[config.mk]
export PLATFORM = ihp-sg13g2
export DESIGN_NAME = scan_gen_2d
export DESIGN_NICKNAME = d
export VERILOG_FILES = /design/src/rtl/scan_gen_2d.sv
export SDC_FILE = /design/constraint.sdc
export NUM_CORES = 1
export LEC_CHECK = 0
export BUFFER_PORTS_ARGS = -buffer_cell sg13g2_buf_2
export CORE_ASPECT_RATIO = 1.25
export CORE_MARGIN = 18
export CORE_UTILIZATION = 49
export CTS_BUF_LIST = sg13g2_buf_8
export CTS_CLUSTER_SIZE = 6
export DETAILED_ROUTE_END_ITERATION = 6
export PLACE_DENSITY = 0.8
export SYNTH_ARGS = -nofsm -noshare
export SYNTH_HDL_FRONTEND = slang
export SYNTH_SLANG_ARGS = --single-unit
export TNS_END_PERCENT = 10
[constraint.sdc]
create_clock -name clk -period 5.65 [get_ports clk]
set_input_delay 0.565 -clock clk [delete_from_list [all_inputs] [get_ports clk]]
set_output_delay 0.565 -clock clk [all_outputs]
set_load 0.005 [all_outputs]
[src/rtl/scan_gen_2d.sv]
// scan_gen_2d: walks a strided (x, y) window in raster or serpentine order on a valid/ready stream.
// Latency: first beat 1 cycle after an accepted start, then up to one beat per cycle with no bubbles.
// Backpressure: a beat is held stable while out_ready is low. SCAN_REPEAT_EN makes frames loop until abort.
module scan_gen_2d #(
   parameter int X_BITS = 10,
   parameter int Y_BITS = 10
) (
   input  logic              clk,
   input  logic              rst,
   input  logic              start,
   input  logic              abort,
   input  logic              mode,
   input  logic [X_BITS-1:0] x_start,
   input  logic [X_BITS-1:0] x_end,
   input  logic [Y_BITS-1:0] y_start,
   input  logic [Y_BITS-1:0] y_end,
   input  logic [X_BITS-1:0] x_step,
   input  logic [Y_BITS-1:0] y_step,
   output logic              out_valid,
   input  logic              out_ready,
   output logic [X_BITS-1:0] out_x,
   output logic [Y_BITS-1:0] out_y,
   output logic              out_eol,
   output logic              out_eof,
   output logic              busy,
   output logic              done,
   output logic              cfg_err
);

   typedef enum logic {IDLE, SCAN} state_t;

   state_t state, state_nxt;

   logic [X_BITS-1:0] xs_q, xe_q, xst_q, x_q;
   logic [Y_BITS-1:0] ys_q, ye_q, yst_q, y_q;
   logic              mode_q, rev_q;

   logic              cfg_ok, xfer, line_end, frame_end;
   logic [X_BITS:0]   x_span;
   logic [Y_BITS:0]   y_span;

   assign cfg_ok = (x_start <= x_end) && (y_start <= y_end);
   assign xfer   = (state == SCAN) && out_ready;

   // Remaining distance to the row boundary in the current direction, one bit wider so it never wraps.
   assign x_span    = rev_q ? ({1'b0, x_q} - {1'b0, xs_q}) : ({1'b0, xe_q} - {1'b0, x_q});
   assign y_span    = {1'b0, ye_q} - {1'b0, y_q};
   assign line_end  = x_span < {1'b0, xst_q};
   assign frame_end = line_end && (y_span < {1'b0, yst_q});

   always_ff @(posedge clk or posedge rst) begin
      if (rst) state <= IDLE;
      else     state <= state_nxt;
   end

   always_comb begin
      state_nxt = state;
      case (state)
         IDLE: if (start && cfg_ok) state_nxt = SCAN;
         SCAN: begin
            if (abort)
               state_nxt = IDLE;
            else if (xfer && frame_end) begin
`ifdef SCAN_REPEAT_EN
               state_nxt = SCAN;
`else
               state_nxt = IDLE;
`endif
            end
         end
         default: state_nxt = IDLE;
      endcase
   end

   always_comb begin
      out_valid = (state == SCAN);
      busy      = (state == SCAN);
      out_eol   = out_valid && line_end;
      out_eof   = out_valid && frame_end;
      out_x     = x_q;
      out_y     = y_q;
   end

   always_ff @(posedge clk or posedge rst) begin
      if (rst) begin
         xs_q    <= '0;
         xe_q    <= '0;
         xst_q   <= X_BITS'(1);
         ys_q    <= '0;
         ye_q    <= '0;
         yst_q   <= Y_BITS'(1);
         mode_q  <= 1'b0;
         rev_q   <= 1'b0;
         x_q     <= '0;
         y_q     <= '0;
         done    <= 1'b0;
         cfg_err <= 1'b0;
      end else begin
         done    <= 1'b0;
         cfg_err <= 1'b0;
         case (state)
            IDLE: begin
               if (start) begin
                  if (cfg_ok) begin
                     xs_q   <= x_start;
                     xe_q   <= x_end;
                     ys_q   <= y_start;
                     ye_q   <= y_end;
                     xst_q  <= (x_step == '0) ? X_BITS'(1) : x_step;
                     yst_q  <= (y_step == '0) ? Y_BITS'(1) : y_step;
                     mode_q <= mode;
                     rev_q  <= 1'b0;
                     x_q    <= x_start;
                     y_q    <= y_start;
                  end else begin
                     cfg_err <= 1'b1;
                  end
               end
            end
            SCAN: begin
               if (!abort && xfer) begin
                  if (frame_end) begin
                     done <= 1'b1;
`ifdef SCAN_REPEAT_EN
                     x_q   <= xs_q;
                     y_q   <= ys_q;
                     rev_q <= 1'b0;
`endif
                  end else if (line_end) begin
                     y_q <= y_q + yst_q;
                     // Serpentine keeps the column and turns around; raster rewinds to the left edge.
                     if (mode_q) rev_q <= ~rev_q;
                     else        x_q   <= xs_q;
                  end else begin
                     x_q <= rev_q ? (x_q - xst_q) : (x_q + xst_q);
                  end
               end
            end
            default: ;
         endcase
      end
   end

endmodule

==> results of run 1 <==
## cell type report
class | count | area [sq um] | share of cell area
clock buffers | 17 | 401.0 | 0.03025
clock inverters | 5 | 27.22 | 0.002053
repair buffers | 152 | 1268 | 0.09569
flip-flops and latches | 75 | 3674 | 0.2772
multi-input cells | 723 | 7564 | 0.5707
inverters | 55 | 319.3 | 0.02409
## cell families (layout without fill, tap and decap cells)
kind of cell | count (synthesis) | in the layout | synth area share
buffers and inverters | 127 | 229 | 0.09958
XOR/XNOR | 62 | 62 | 0.07211
AND/OR/NAND/NOR | 394 | 394 | 0.2876
flip-flops | 75 | 75 | 0.2944
AO/OA/AOI/OAI | 223 | 223 | 0.1818
multiplexers | 44 | 44 | 0.06455
## synthesized netlist by cell type (all sizes together)
| master | number |
|---|---|
| buf | 72 |
| or4 | 5 |
| inv | 55 |
| nand3b | 11 |
| nand2 | 78 |
| nand2b | 47 |
| mux2 | 44 |
| and3 | 5 |
| or3 | 17 |
| a221oi | 18 |
| nand3 | 35 |
| and4 | 3 |
| nor2 | 64 |
| nor2b | 34 |
| or2 | 13 |
| and2 | 14 |
| a21o | 26 |
| nor3 | 41 |
| dfrbpq | 75 |
| o21ai | 99 |
| nor4 | 12 |
| xor2 | 14 |
| nand4 | 15 |
| a21oi | 63 |
| a22oi | 17 |
| xnor2 | 48 |
## critical path, cell delays in order, from the launching register on
cell,delay [ns]
dfrbpq_1,0.22
buf_1,0.17
nand2b_2,0.08
o21ai_1,0.22
a21oi_2,0.12
o21ai_1,0.23
mux2_1,0.21
a221oi_1,0.18
nor3_2,0.08
mux2_2,0.16
nand3_1,0.13
o21ai_1,0.18
nor3_2,0.09
nor4_2,0.22
and2_1,0.19
buf_2,0.11
## routing by layer
layer / vias up / global-route usage
Metal5: - / 0
Metal4: 0 / 0.002687
Metal3: 276 / 0.1302
Metal2: 2925 / 0.2495
Metal1: 3454 / -
## through the flow
| stage | instances | power, W | worst slack [ns] |
|---|---|---|---|
| floorplan | 925 | 0.002982 | 3.109 |
| global placement | 1005 | 0.003232 | 2.564 |
| detailed placement | 1005 | 0.003285 | 2.408 |
| CTS | 1027 | 0.003669 | 2.293 |
| global route | 1027 | 0.003957 | 2.043 |
| finish | 1027 | 0.003682 | 2.272 |
## state kept, by name, indices dropped and copies added (netlist names)
signal / count
yst_q: 10
busy: 1
out_x: 10
xst_q: 10
out_y: 10
ye_q: 10
mode_q: 1
done: 1
rev_q: 1
cfg_err: 1
xs_q: 10
xe_q: 10
## worst min path at each step
stage,start,to,slack [ns],depth (start not counted)
finish,ye_q[2]$_DFFE_PP0P_,ye_q[2]$_DFFE_PP0P_,0.33,2
global route,xe_q[9]$_DFFE_PP0P_,xe_q[9]$_DFFE_PP0P_,0.34,1
CTS,ye_q[2]$_DFFE_PP0P_,ye_q[2]$_DFFE_PP0P_,0.33,2
detailed placement,ye_q[2]$_DFFE_PP0P_,ye_q[2]$_DFFE_PP0P_,0.32,2
global placement,out_x[0]$_DFFE_PP0P_,out_x[0]$_DFFE_PP0P_,0.31,2
floorplan,mode_q$_DFFE_PP0P_,rev_q$_DFFE_PP0P_,0.29,2
## where the power goes
part           switching (W)  internal, W
Sequential          0.000189      0.00101
Combinational        0.00118     0.000931
Clock               0.000148     0.000221
Total                0.00152      0.00217
==> flow_summary_export.csv, run 1 <==
group,metric,value,unit
final_layout,fin_nets,1090,
die,fp.dieW,178.8,um
global_routing,grt.overflow.total,0,
routing,vias,6655,
placed_design,postPlaceCellArea,12830,sq um
clock_network,clk_pin_slew,0.03,ns
final_layout,syn_to_final_growth,6.193,%
job,max_cap_violations,0,
placed_design,finalWeightedCongestion,0.5494,
synth,synth_seq_area_share,0.2944,
final_layout,final_util,0.5365,
power_and_ir_drop,p_leak,777.7,nW
clock_network,h-tree-depth,4,
timing,worstMarginPinSlew,0.5547,ns
synth,synth.top_cell.area_share,0.2944,
timing,final-setup-viol-count,0,
setup_path,r2r_slack,2.29,ns
final_layout,num_antenna_cells,0,
timing,fmax,0.2960,GHz
routing,wl_metal4,1561,um
setup_path,reg2reg_depth,19,
setup_path,worst-setup-path-type,"reg2out",
routing,wire_per_inst,25.64,um
timing,drv_slew,0,
timing,whs,0.3256,ns
clock_network,cts_tree,"built",
die,coreArea,24700,sq um
setup_path,r2r_start,"out_x[0]$_DFFE_PP0P_",
final_layout,final_common_cell,"o21ai_1",
global_routing,grt_pass1_vias,6182,
power_and_ir_drop,power.density,277.8,nW/um^2
timing,finalHoldViolCount,0,
routing,route.metal3.wl,10370,um
die,num_rows,46,
global_routing,track_usage,0.09236,
setup_path,crit_start,"out_x[0]$_DFFE_PP0P_",
final_layout,final_cell_mix,"99 x o21ai_1, 91 x buf_2, 78 x nand2_1",
clock_network,cts_max_path_buffers,2,
min_path,hold_path_class,"reg2reg",
die,start_util,0.5052,
synth,syn_area,12480,sq um
placed_design,hpwlAfterDp,21780,um
global_routing,antenna_found_initial,0,
routing,drc,0,
synth,ys_warn_count,1,
die,tap_cells,0,
run_status,violations,"fanout limit",
die,dieArea,38330,sq um
die,top_level_ports,92,
setup_path,startpoint_type,"flip-flop",
clock_network,clk_latency,0.24,ns
final_layout,postLayoutCellArea,13250,sq um
setup_path,cp-endpoint,"out_eof",
timing,max_slew_margin,0.7788,
timing,skew,0.01382,ns
routing,totalWireLength,26340,um
die,die_h,214.4,um
routing,viasPerCell,6.480,
clock_network,cts_setup_buffers,0,
global_routing,grt_first_pass_wirelength,40520,um
timing,finalCritPeriodShare,0.5979,
clock_network,numCtsBuffers,17,
setup_path,path_max_fanout,6,
clock_network,clock-sinks,75,
routing,wl_metal2,14400,um
setup_path,crit_path_end_kind,"output port",
routing,ant_nets,0,
clock_network,cts.repair.resized,0,
setup_path,rr_endpoint,"out_x[1]$_DFFE_PP0P_",
routing,initialDrtViolationCount,491,
timing,fanout_violations,1,
synth,avgSynthCellArea,13.49,sq um
run_status,outcome,"finished, violations left",
final_layout,fillCellCount,1461,
timing,fin_setup_tns,0,ns
timing,min_period,3.378,ns
synth,synthDistinctLibCells,42,
routing,drt_pass1_iterations,4,
setup_path,required,5.09,ns
placed_design,port_buffers,91,
synth,syn-num-nets,991,
routing,dr.max_layer_used,"Metal4",
setup_path,cp.arrival,2.81,ns
global_routing,grt_max_degree,17,
synth,yosys-top-cells-area,"dfrbpq_1 29%, o21ai_1 7.2%, mux2_1 5.8%, xnor2_1 5.6%, nand2_1 4.5%",
synth,synth_seq_cells,75,
final_layout,drive_gt1_frac,0.1324,
synth,synth_cells,925,
timing,rsz0062_at_grt,"false",
clock_network,cts_hold_buffers,0,
clock_network,root_buffer,"buf_8",
synth,yosysTopAreaCell,"dfrbpq_1",
power_and_ir_drop,peakVddDrop,6.357,mV
Power figures use the tool's default switching activity.
==> run 2, diff against run 1 <==
==> constraint.sdc (replaced) <==
create_clock -name clk -period 3.3 [get_ports clk]
set_input_delay 0.33 -clock clk [delete_from_list [all_inputs] [get_ports clk]]
set_output_delay 0.33 -clock clk [all_outputs]
set_load 0.005 [all_outputs]
==> run 2 against run 1 <==
Effect of this change:
- the run still ends with fanout limit unresolved
- worst hold slack worse by 0.058 ns
- sequential power up 72%
- combinational power up 73%
- global-route usage up 0.22 points
- sequential cell count unchanged
- first-iteration DRC count up 4.5%
- largest cell class unchanged
- total power up 72%
- core utilization up 0.16 points
==> flow_summary_export.csv, run 2 (synthesis results as in run 1) <==
group,metric,value,unit
timing,fin_setup_tns,0,ns
die,num_rows,46,
die,fp.dieW,178.8,um
power_and_ir_drop,p_sw_frac,0.4113,
timing,final-setup-viol-count,0,
power_and_ir_drop,p_int,0.003727,W
placed_design,postPlaceCellArea,12840,sq um
setup_path,r2r_start,"out_y[1]$_DFFE_PP0P_",
timing,skew,0.006070,ns
clock_network,clk_pin_slew,0.03,ns
setup_path,crit_path_end_kind,"output port",
die,die_h,214.4,um
setup_path,worstPathCellList,"nand2b_1, a221oi_1, o21ai_1, a21o_1, a21o_1, a221oi_1, a221oi_1, o21ai_1, and3_1, o21ai_1, o21ai_1, and2_1, buf_2",
die,top_level_ports,92,
routing,vias,6680,
setup_path,reg2reg_depth,16,
die,dieArea,38330,sq um
job,max_cap_violations,0,
clock_network,clock-sinks,75,
final_layout,drive_gt1_frac,0.1337,
power_and_ir_drop,combPwrFrac,0.575,
timing,finalCritPeriodShare,0.9069,
min_path,min_to,"yst_q[9]$_DFFE_PP0P_",
timing,min_period,2.993,ns
clock_network,cts_hold_buffers,0,
routing,wire_per_inst,25.80,um
min_path,hold_path_class,"in2reg",
global_routing,grt.metal2_usage,0.2585,
setup_path,path_max_fanout,8,
global_routing,antenna_found_initial,0,
placed_design,finalWeightedCongestion,0.5446,
power_and_ir_drop,power.density,476.4,nW/um^2
setup_path,r2r_slack,0.35,ns
final_layout,final_common_cell,"o21ai_1",
timing,rsz0062_at_grt,"false",
power_and_ir_drop,power_frac_seq,0.325,
setup_path,required,2.97,ns
power_and_ir_drop,power_switching,0.002605,W
global_routing,grt_util_metal3,0.1325,
timing,drv_slew,0,
routing,totalWireLength,26620,um
global_routing,track_usage,0.09460,
global_routing,grt_first_pass_wirelength,41620,um
final_layout,postLayoutCellArea,13290,sq um
routing,drt_pass1_iterations,5,
final_layout,num_antenna_cells,0,
final_layout,final_cell_mix,"99 x o21ai_1, 93 x buf_2, 78 x nand2_1",
clock_network,numCtsBuffers,17,
setup_path,crit_path_top_delay_cell,"a221oi_1",
power_and_ir_drop,peakVddDrop,8.450,mV
routing,initialDrtViolationCount,513,
setup_path,crit_start,"out_y[1]$_DFFE_PP0P_",
placed_design,port_buffers,91,
routing,drc,0,
setup_path,critPathMaxStageDelay,0.41,ns
global_routing,grt_util_metal4,0.0008178,
final_layout,fillCellCount,1445,
setup_path,worst-setup-path-type,"reg2out",
power_and_ir_drop,pwr-share-clk,0.101,
die,coreArea,24700,sq um
run_status,outcome,"finished, violations left",
timing,fmax,0.3341,GHz
timing,max_slew_margin,0.8107,
clock_network,clk_latency,0.23,ns
setup_path,path_common_cell,"o21ai_1",
final_layout,syn_to_final_growth,6.513,%
timing,fanout_violations,1,
global_routing,grt_max_degree,17,
setup_path,cp.arrival,2.66,ns
setup_path,startpoint_type,"flip-flop",
timing,worstMarginPinSlew,0.4746,ns
min_path,min_path_cells,3,
power_and_ir_drop,p_leak,778.4,nW
placed_design,hpwlAfterDp,21850,um
routing,viasPerCell,6.473,
timing,finalHoldViolCount,0,
routing,ant_nets,0,
global_routing,grt.overflow.total,0,
clock_network,cts_tree,"built",
setup_path,rr_endpoint,"out_y[4]$_DFFE_PP0P_",
global_routing,grt-busiest-layer,"Metal2",
run_status,violations,"fanout limit",
min_path,min_from,"y_step[9]",
clock_network,root_buffer,"buf_8",
final_layout,fin_nets,1095,
clock_network,h-tree-depth,4,
die,tap_cells,0,
die,start_util,0.5052,
global_routing,grt_pass1_vias,6381,
clock_network,cts_max_path_buffers,2,
[run 2: cell count changes in the layout (fill, tap and decap cells not counted)]
cell | previous run | this run
buf_1 | 61 | 64
buf_2 | 91 | 93
[run 2: worst max path at each step]
stage                                 to  slack, ns  cells after the start
detailed placement  out_y[1]$_DFFE_PP0P_       0.31                     16
CTS                              out_eof       0.21                     13
global placement    out_x[1]$_DFFE_PP0P_       0.37                     16
finish                           out_eof       0.31                     13
global route                     out_eof       0.01                     15
floorplan           out_x[9]$_DFFE_PP0P_       0.90                     17
[run 2: power by group through the flow]
stage	Combinational (W)	Clock, W	Sequential (W)
3_5_place_dp	0.00358	0	0.00206
6_report	0.00364	0.000637	0.00206
4_1_cts	0.00360	0.000644	0.00206
3_3_place_gp	0.00349	0	0.00206
2_1_floorplan	0.00322	0	0.00188
5_1_grt	0.00404	0.000679	0.00211
[run 2: timing repair]
action                                  in CTS  in global routing
setup buffers                                0                  3
hold endpoints to repair                     0                  0
resized for setup                            0                  0
endpoints found under the setup margin       0                 10
[run 2: per-stage QoR]
stage | hold slack [ns] | instances | power (W) | utilization | worst slack, ns
floorplan | 0.2937 | 925 | 0.005105 | - | 0.8951
global placement | 0.3017 | 1007 | 0.005548 | 0.5198 | 0.3738
detailed placement | 0.3167 | 1007 | 0.005643 | 0.5198 | 0.3146
CTS | 0.2504 | 1029 | 0.006302 | 0.5372 | 0.2076
global route | 0.2537 | 1032 | 0.006826 | 0.5381 | 0.01289
finish | 0.2677 | 1032 | 0.006333 | 0.5381 | 0.3073
[run 2: final cells by class]
type | count | area, sq um | area share
multi-input cells | 723 | 7564 | 0.5690
flip-flops and latches | 75 | 3674 | 0.2764
repair buffers | 157 | 1308 | 0.09840
clock buffers | 17 | 401.0 | 0.03016
inverters | 55 | 319.3 | 0.02402
clock inverters | 5 | 27.22 | 0.002047
[run 2: critical path, delay by kind of cell (launching register included)]
kind	cells	cell delay, ns
buffers and inverters	1	0.11
AND/OR/NAND/NOR	3	0.51
flip-flops	1	0.23
AO/OA/AOI/OAI	9	1.58
[run 2: per-layer routing]
layer	wire length, um	vias to the layer above
Metal1	-	3459
Metal5	0	-
Metal2	14700	2966
Metal3	10550	255
Metal4	1380	0
==> run 3, diff against run 2 <==
--- a/config.mk
+++ b/config.mk
@@ -8,11 +8,11 @@
 export BUFFER_PORTS_ARGS = -buffer_cell sg13g2_buf_2
 export CORE_ASPECT_RATIO = 1.25
 export CORE_MARGIN = 18
-export CORE_UTILIZATION = 49
+export CORE_UTILIZATION = 50
 export CTS_BUF_LIST = sg13g2_buf_8
 export CTS_CLUSTER_SIZE = 6
 export DETAILED_ROUTE_END_ITERATION = 6
-export PLACE_DENSITY = 0.8
+export PLACE_DENSITY = 0.81
 export SYNTH_ARGS = -nofsm -noshare
 export SYNTH_HDL_FRONTEND = slang
 export SYNTH_SLANG_ARGS = --single-unit
==> run 3 against run 2 <==
Effect of this change:
- the flow still finishes with violations (fanout limit)
- core utilization rose by 0.57 points
- sequential share of layout area about the same
- combinational power rose by 1%
- clock skew is 0.00051 ns lower
- clock power fell by 1%
- non-clock buffer count is the same
- largest cell class unchanged
==> flow_summary_export.csv, run 3 (synthesis results as in run 1) <==
group,metric,value,unit
placed_design,hpwlAfterDp,21980,um
timing,min_period,2.987,ns
setup_path,worst-setup-path-type,"reg2out",
clock_network,clock-sinks,75,
global_routing,grt_first_pass_wirelength,41410,um
placed_design,place_ws,0.3408,ns
clock_network,cts_hold_buffers,0,
die,tap_cells,0,
routing,drt_pass1_iterations,5,
routing,totalWireLength,26670,um
timing,rsz0062_at_grt,"false",
setup_path,startpoint_type,"flip-flop",
routing,vias,6736,
routing,wl_metal4,1478,um
die,die_h,212.6,um
timing,drv_slew,0,
routing,wl_metal2,14950,um
clock_network,cts_tree,"built",
timing,fmax,0.3348,GHz
clock_network,clk_pin_slew,0.03,ns
timing,finalHoldViolCount,0,
run_status,outcome,"finished, violations left",
routing,wire_per_inst,25.84,um
clock_network,clk_latency,0.23,ns
final_layout,final_common_cell,"o21ai_1",
timing,skew,0.005563,ns
global_routing,antenna_found_initial,0,
job,max_cap_violations,0,
timing,layout_setup_ws,0.3134,ns
timing,finalCritPeriodShare,0.9050,
setup_path,path_max_fanout,8,
power_and_ir_drop,peakVddDrop,12.96,mV
clock_network,cts_setup_buffers,0,
final_layout,num_antenna_cells,0,
placed_design,postPlaceCellArea,12840,sq um
routing,route.metal3.wl,10240,um
final_layout,syn_to_final_growth,6.541,%
timing,max_slew_margin,0.8173,
die,top_level_ports,92,
power_and_ir_drop,power.density,478.7,nW/um^2
run_status,violations,"fanout limit",
global_routing,grt.overflow.total,0,
clock_network,cts_max_path_buffers,2,
die,start_util,0.5104,
final_layout,fillCellCount,1447,
setup_path,crit_path_end_kind,"output port",
global_routing,grt_pass1_vias,6276,
placed_design,finalWeightedCongestion,0.5511,
clock_network,root_buffer,"buf_8",
die,coreArea,24450,sq um
global_routing,grt_max_degree,17,
die,fp.dieW,177.3,um
clock_network,h-tree-depth,4,
timing,worstMarginPinSlew,0.4581,ns
timing,fin_setup_tns,0,ns
routing,ant_nets,0,
global_routing,track_usage,0.09555,
setup_path,required,2.97,ns
routing,drc,0,
min_path,hold_path_class,"in2reg",
die,dieArea,37710,sq um
die,num_rows,46,
setup_path,cp.arrival,2.66,ns
timing,final-setup-viol-count,0,
timing,fanout_violations,1,
routing,viasPerCell,6.527,
power_and_ir_drop,p_leak,756.8,nW
final_layout,fin_nets,1095,
placed_design,port_buffers,91,
routing,initialDrtViolationCount,506,
clock_network,numCtsBuffers,17,
final_layout,final_cell_mix,"99 x o21ai_1, 95 x buf_2, 78 x nand2_1",
final_layout,postLayoutCellArea,13300,sq um
clock_network,cts.repair.resized,0,
final_layout,drive_gt1_frac,0.1357,
==> run 3: power breakdown <==
group / total (W) / internal [W] / switching (W)
sequential: 0.00205 / 0.00174 / 0.000313
clock: 0.000630 / 0.000379 / 0.000250
combinational: 0.00369 / 0.00162 / 0.00206
total: 0.00637 / 0.00374 / 0.00263
==> run 3: stage by stage <==
step	utilization	total power [W]	instances	hold slack [ns]
6_report	0.5438	0.006365	1032	0.2704
5_1_grt	0.5438	0.006840	1032	0.2424
4_1_cts	0.5427	0.006320	1029	0.2474
3_5_place_dp	0.5252	0.005668	1007	0.2939
3_3_place_gp	0.5252	0.005591	1007	0.2933
2_1_floorplan	-	0.005105	925	0.2937
==> run 3: path summary, 6_finish.rpt <==
check,from,end,slack [ns],cells past startpoint
setup / recovery,out_y[1]$_DFFE_PP0P_,out_eof,0.31,13
hold / removal,x_step[4],xst_q[4]$_DFFE_PP0P_,0.27,3
setup reg to reg,out_y[1]$_DFFE_PP0P_,out_x[1]$_DFFE_PP0P_,0.33,16
hold reg to reg,out_x[8]$_DFFE_PP0P_,out_x[8]$_DFFE_PP0P_,0.30,2
max in group asynchronous,rst,xe_q[8]$_DFFE_PP0P_,2.11,5
min in group asynchronous,rst,xs_q[2]$_DFFE_PP0P_,0.37,2
==> run 3: cell type report <==
cell class	instances	area (sq um)	area share
Clock buffer	17	401.0	0.03015
Clock inverter	5	27.22	0.002047
Inverter	55	319.3	0.02401
Multi-Input combinational cell	723	7564	0.5688
Sequential cell	75	3674	0.2763
Timing Repair Buffer	157	1312	0.09865
==> run 3: layer usage <==
metal	global-route usage	vias up	part of all wire
Metal5	0	-	0
Metal4	0.003806	0	0.055
Metal3	0.1300	253	0.38
Metal2	0.2638	3027	0.56
Metal1	-	3456	-
==> run 3: worst max-delay path, cell delays in order, from the launching register on <==
cell and delay, ns:
dfrbpq_1 0.25, nand2b_1 0.16, a221oi_1 0.41, o21ai_1 0.15, nand3b_1 0.07, nand4_1 0.23, a221oi_1 0.19, a221oi_1 0.11
o21ai_1 0.14, and3_1 0.15, o21ai_1 0.06, o21ai_1 0.23, and2_1 0.18, buf_2 0.09
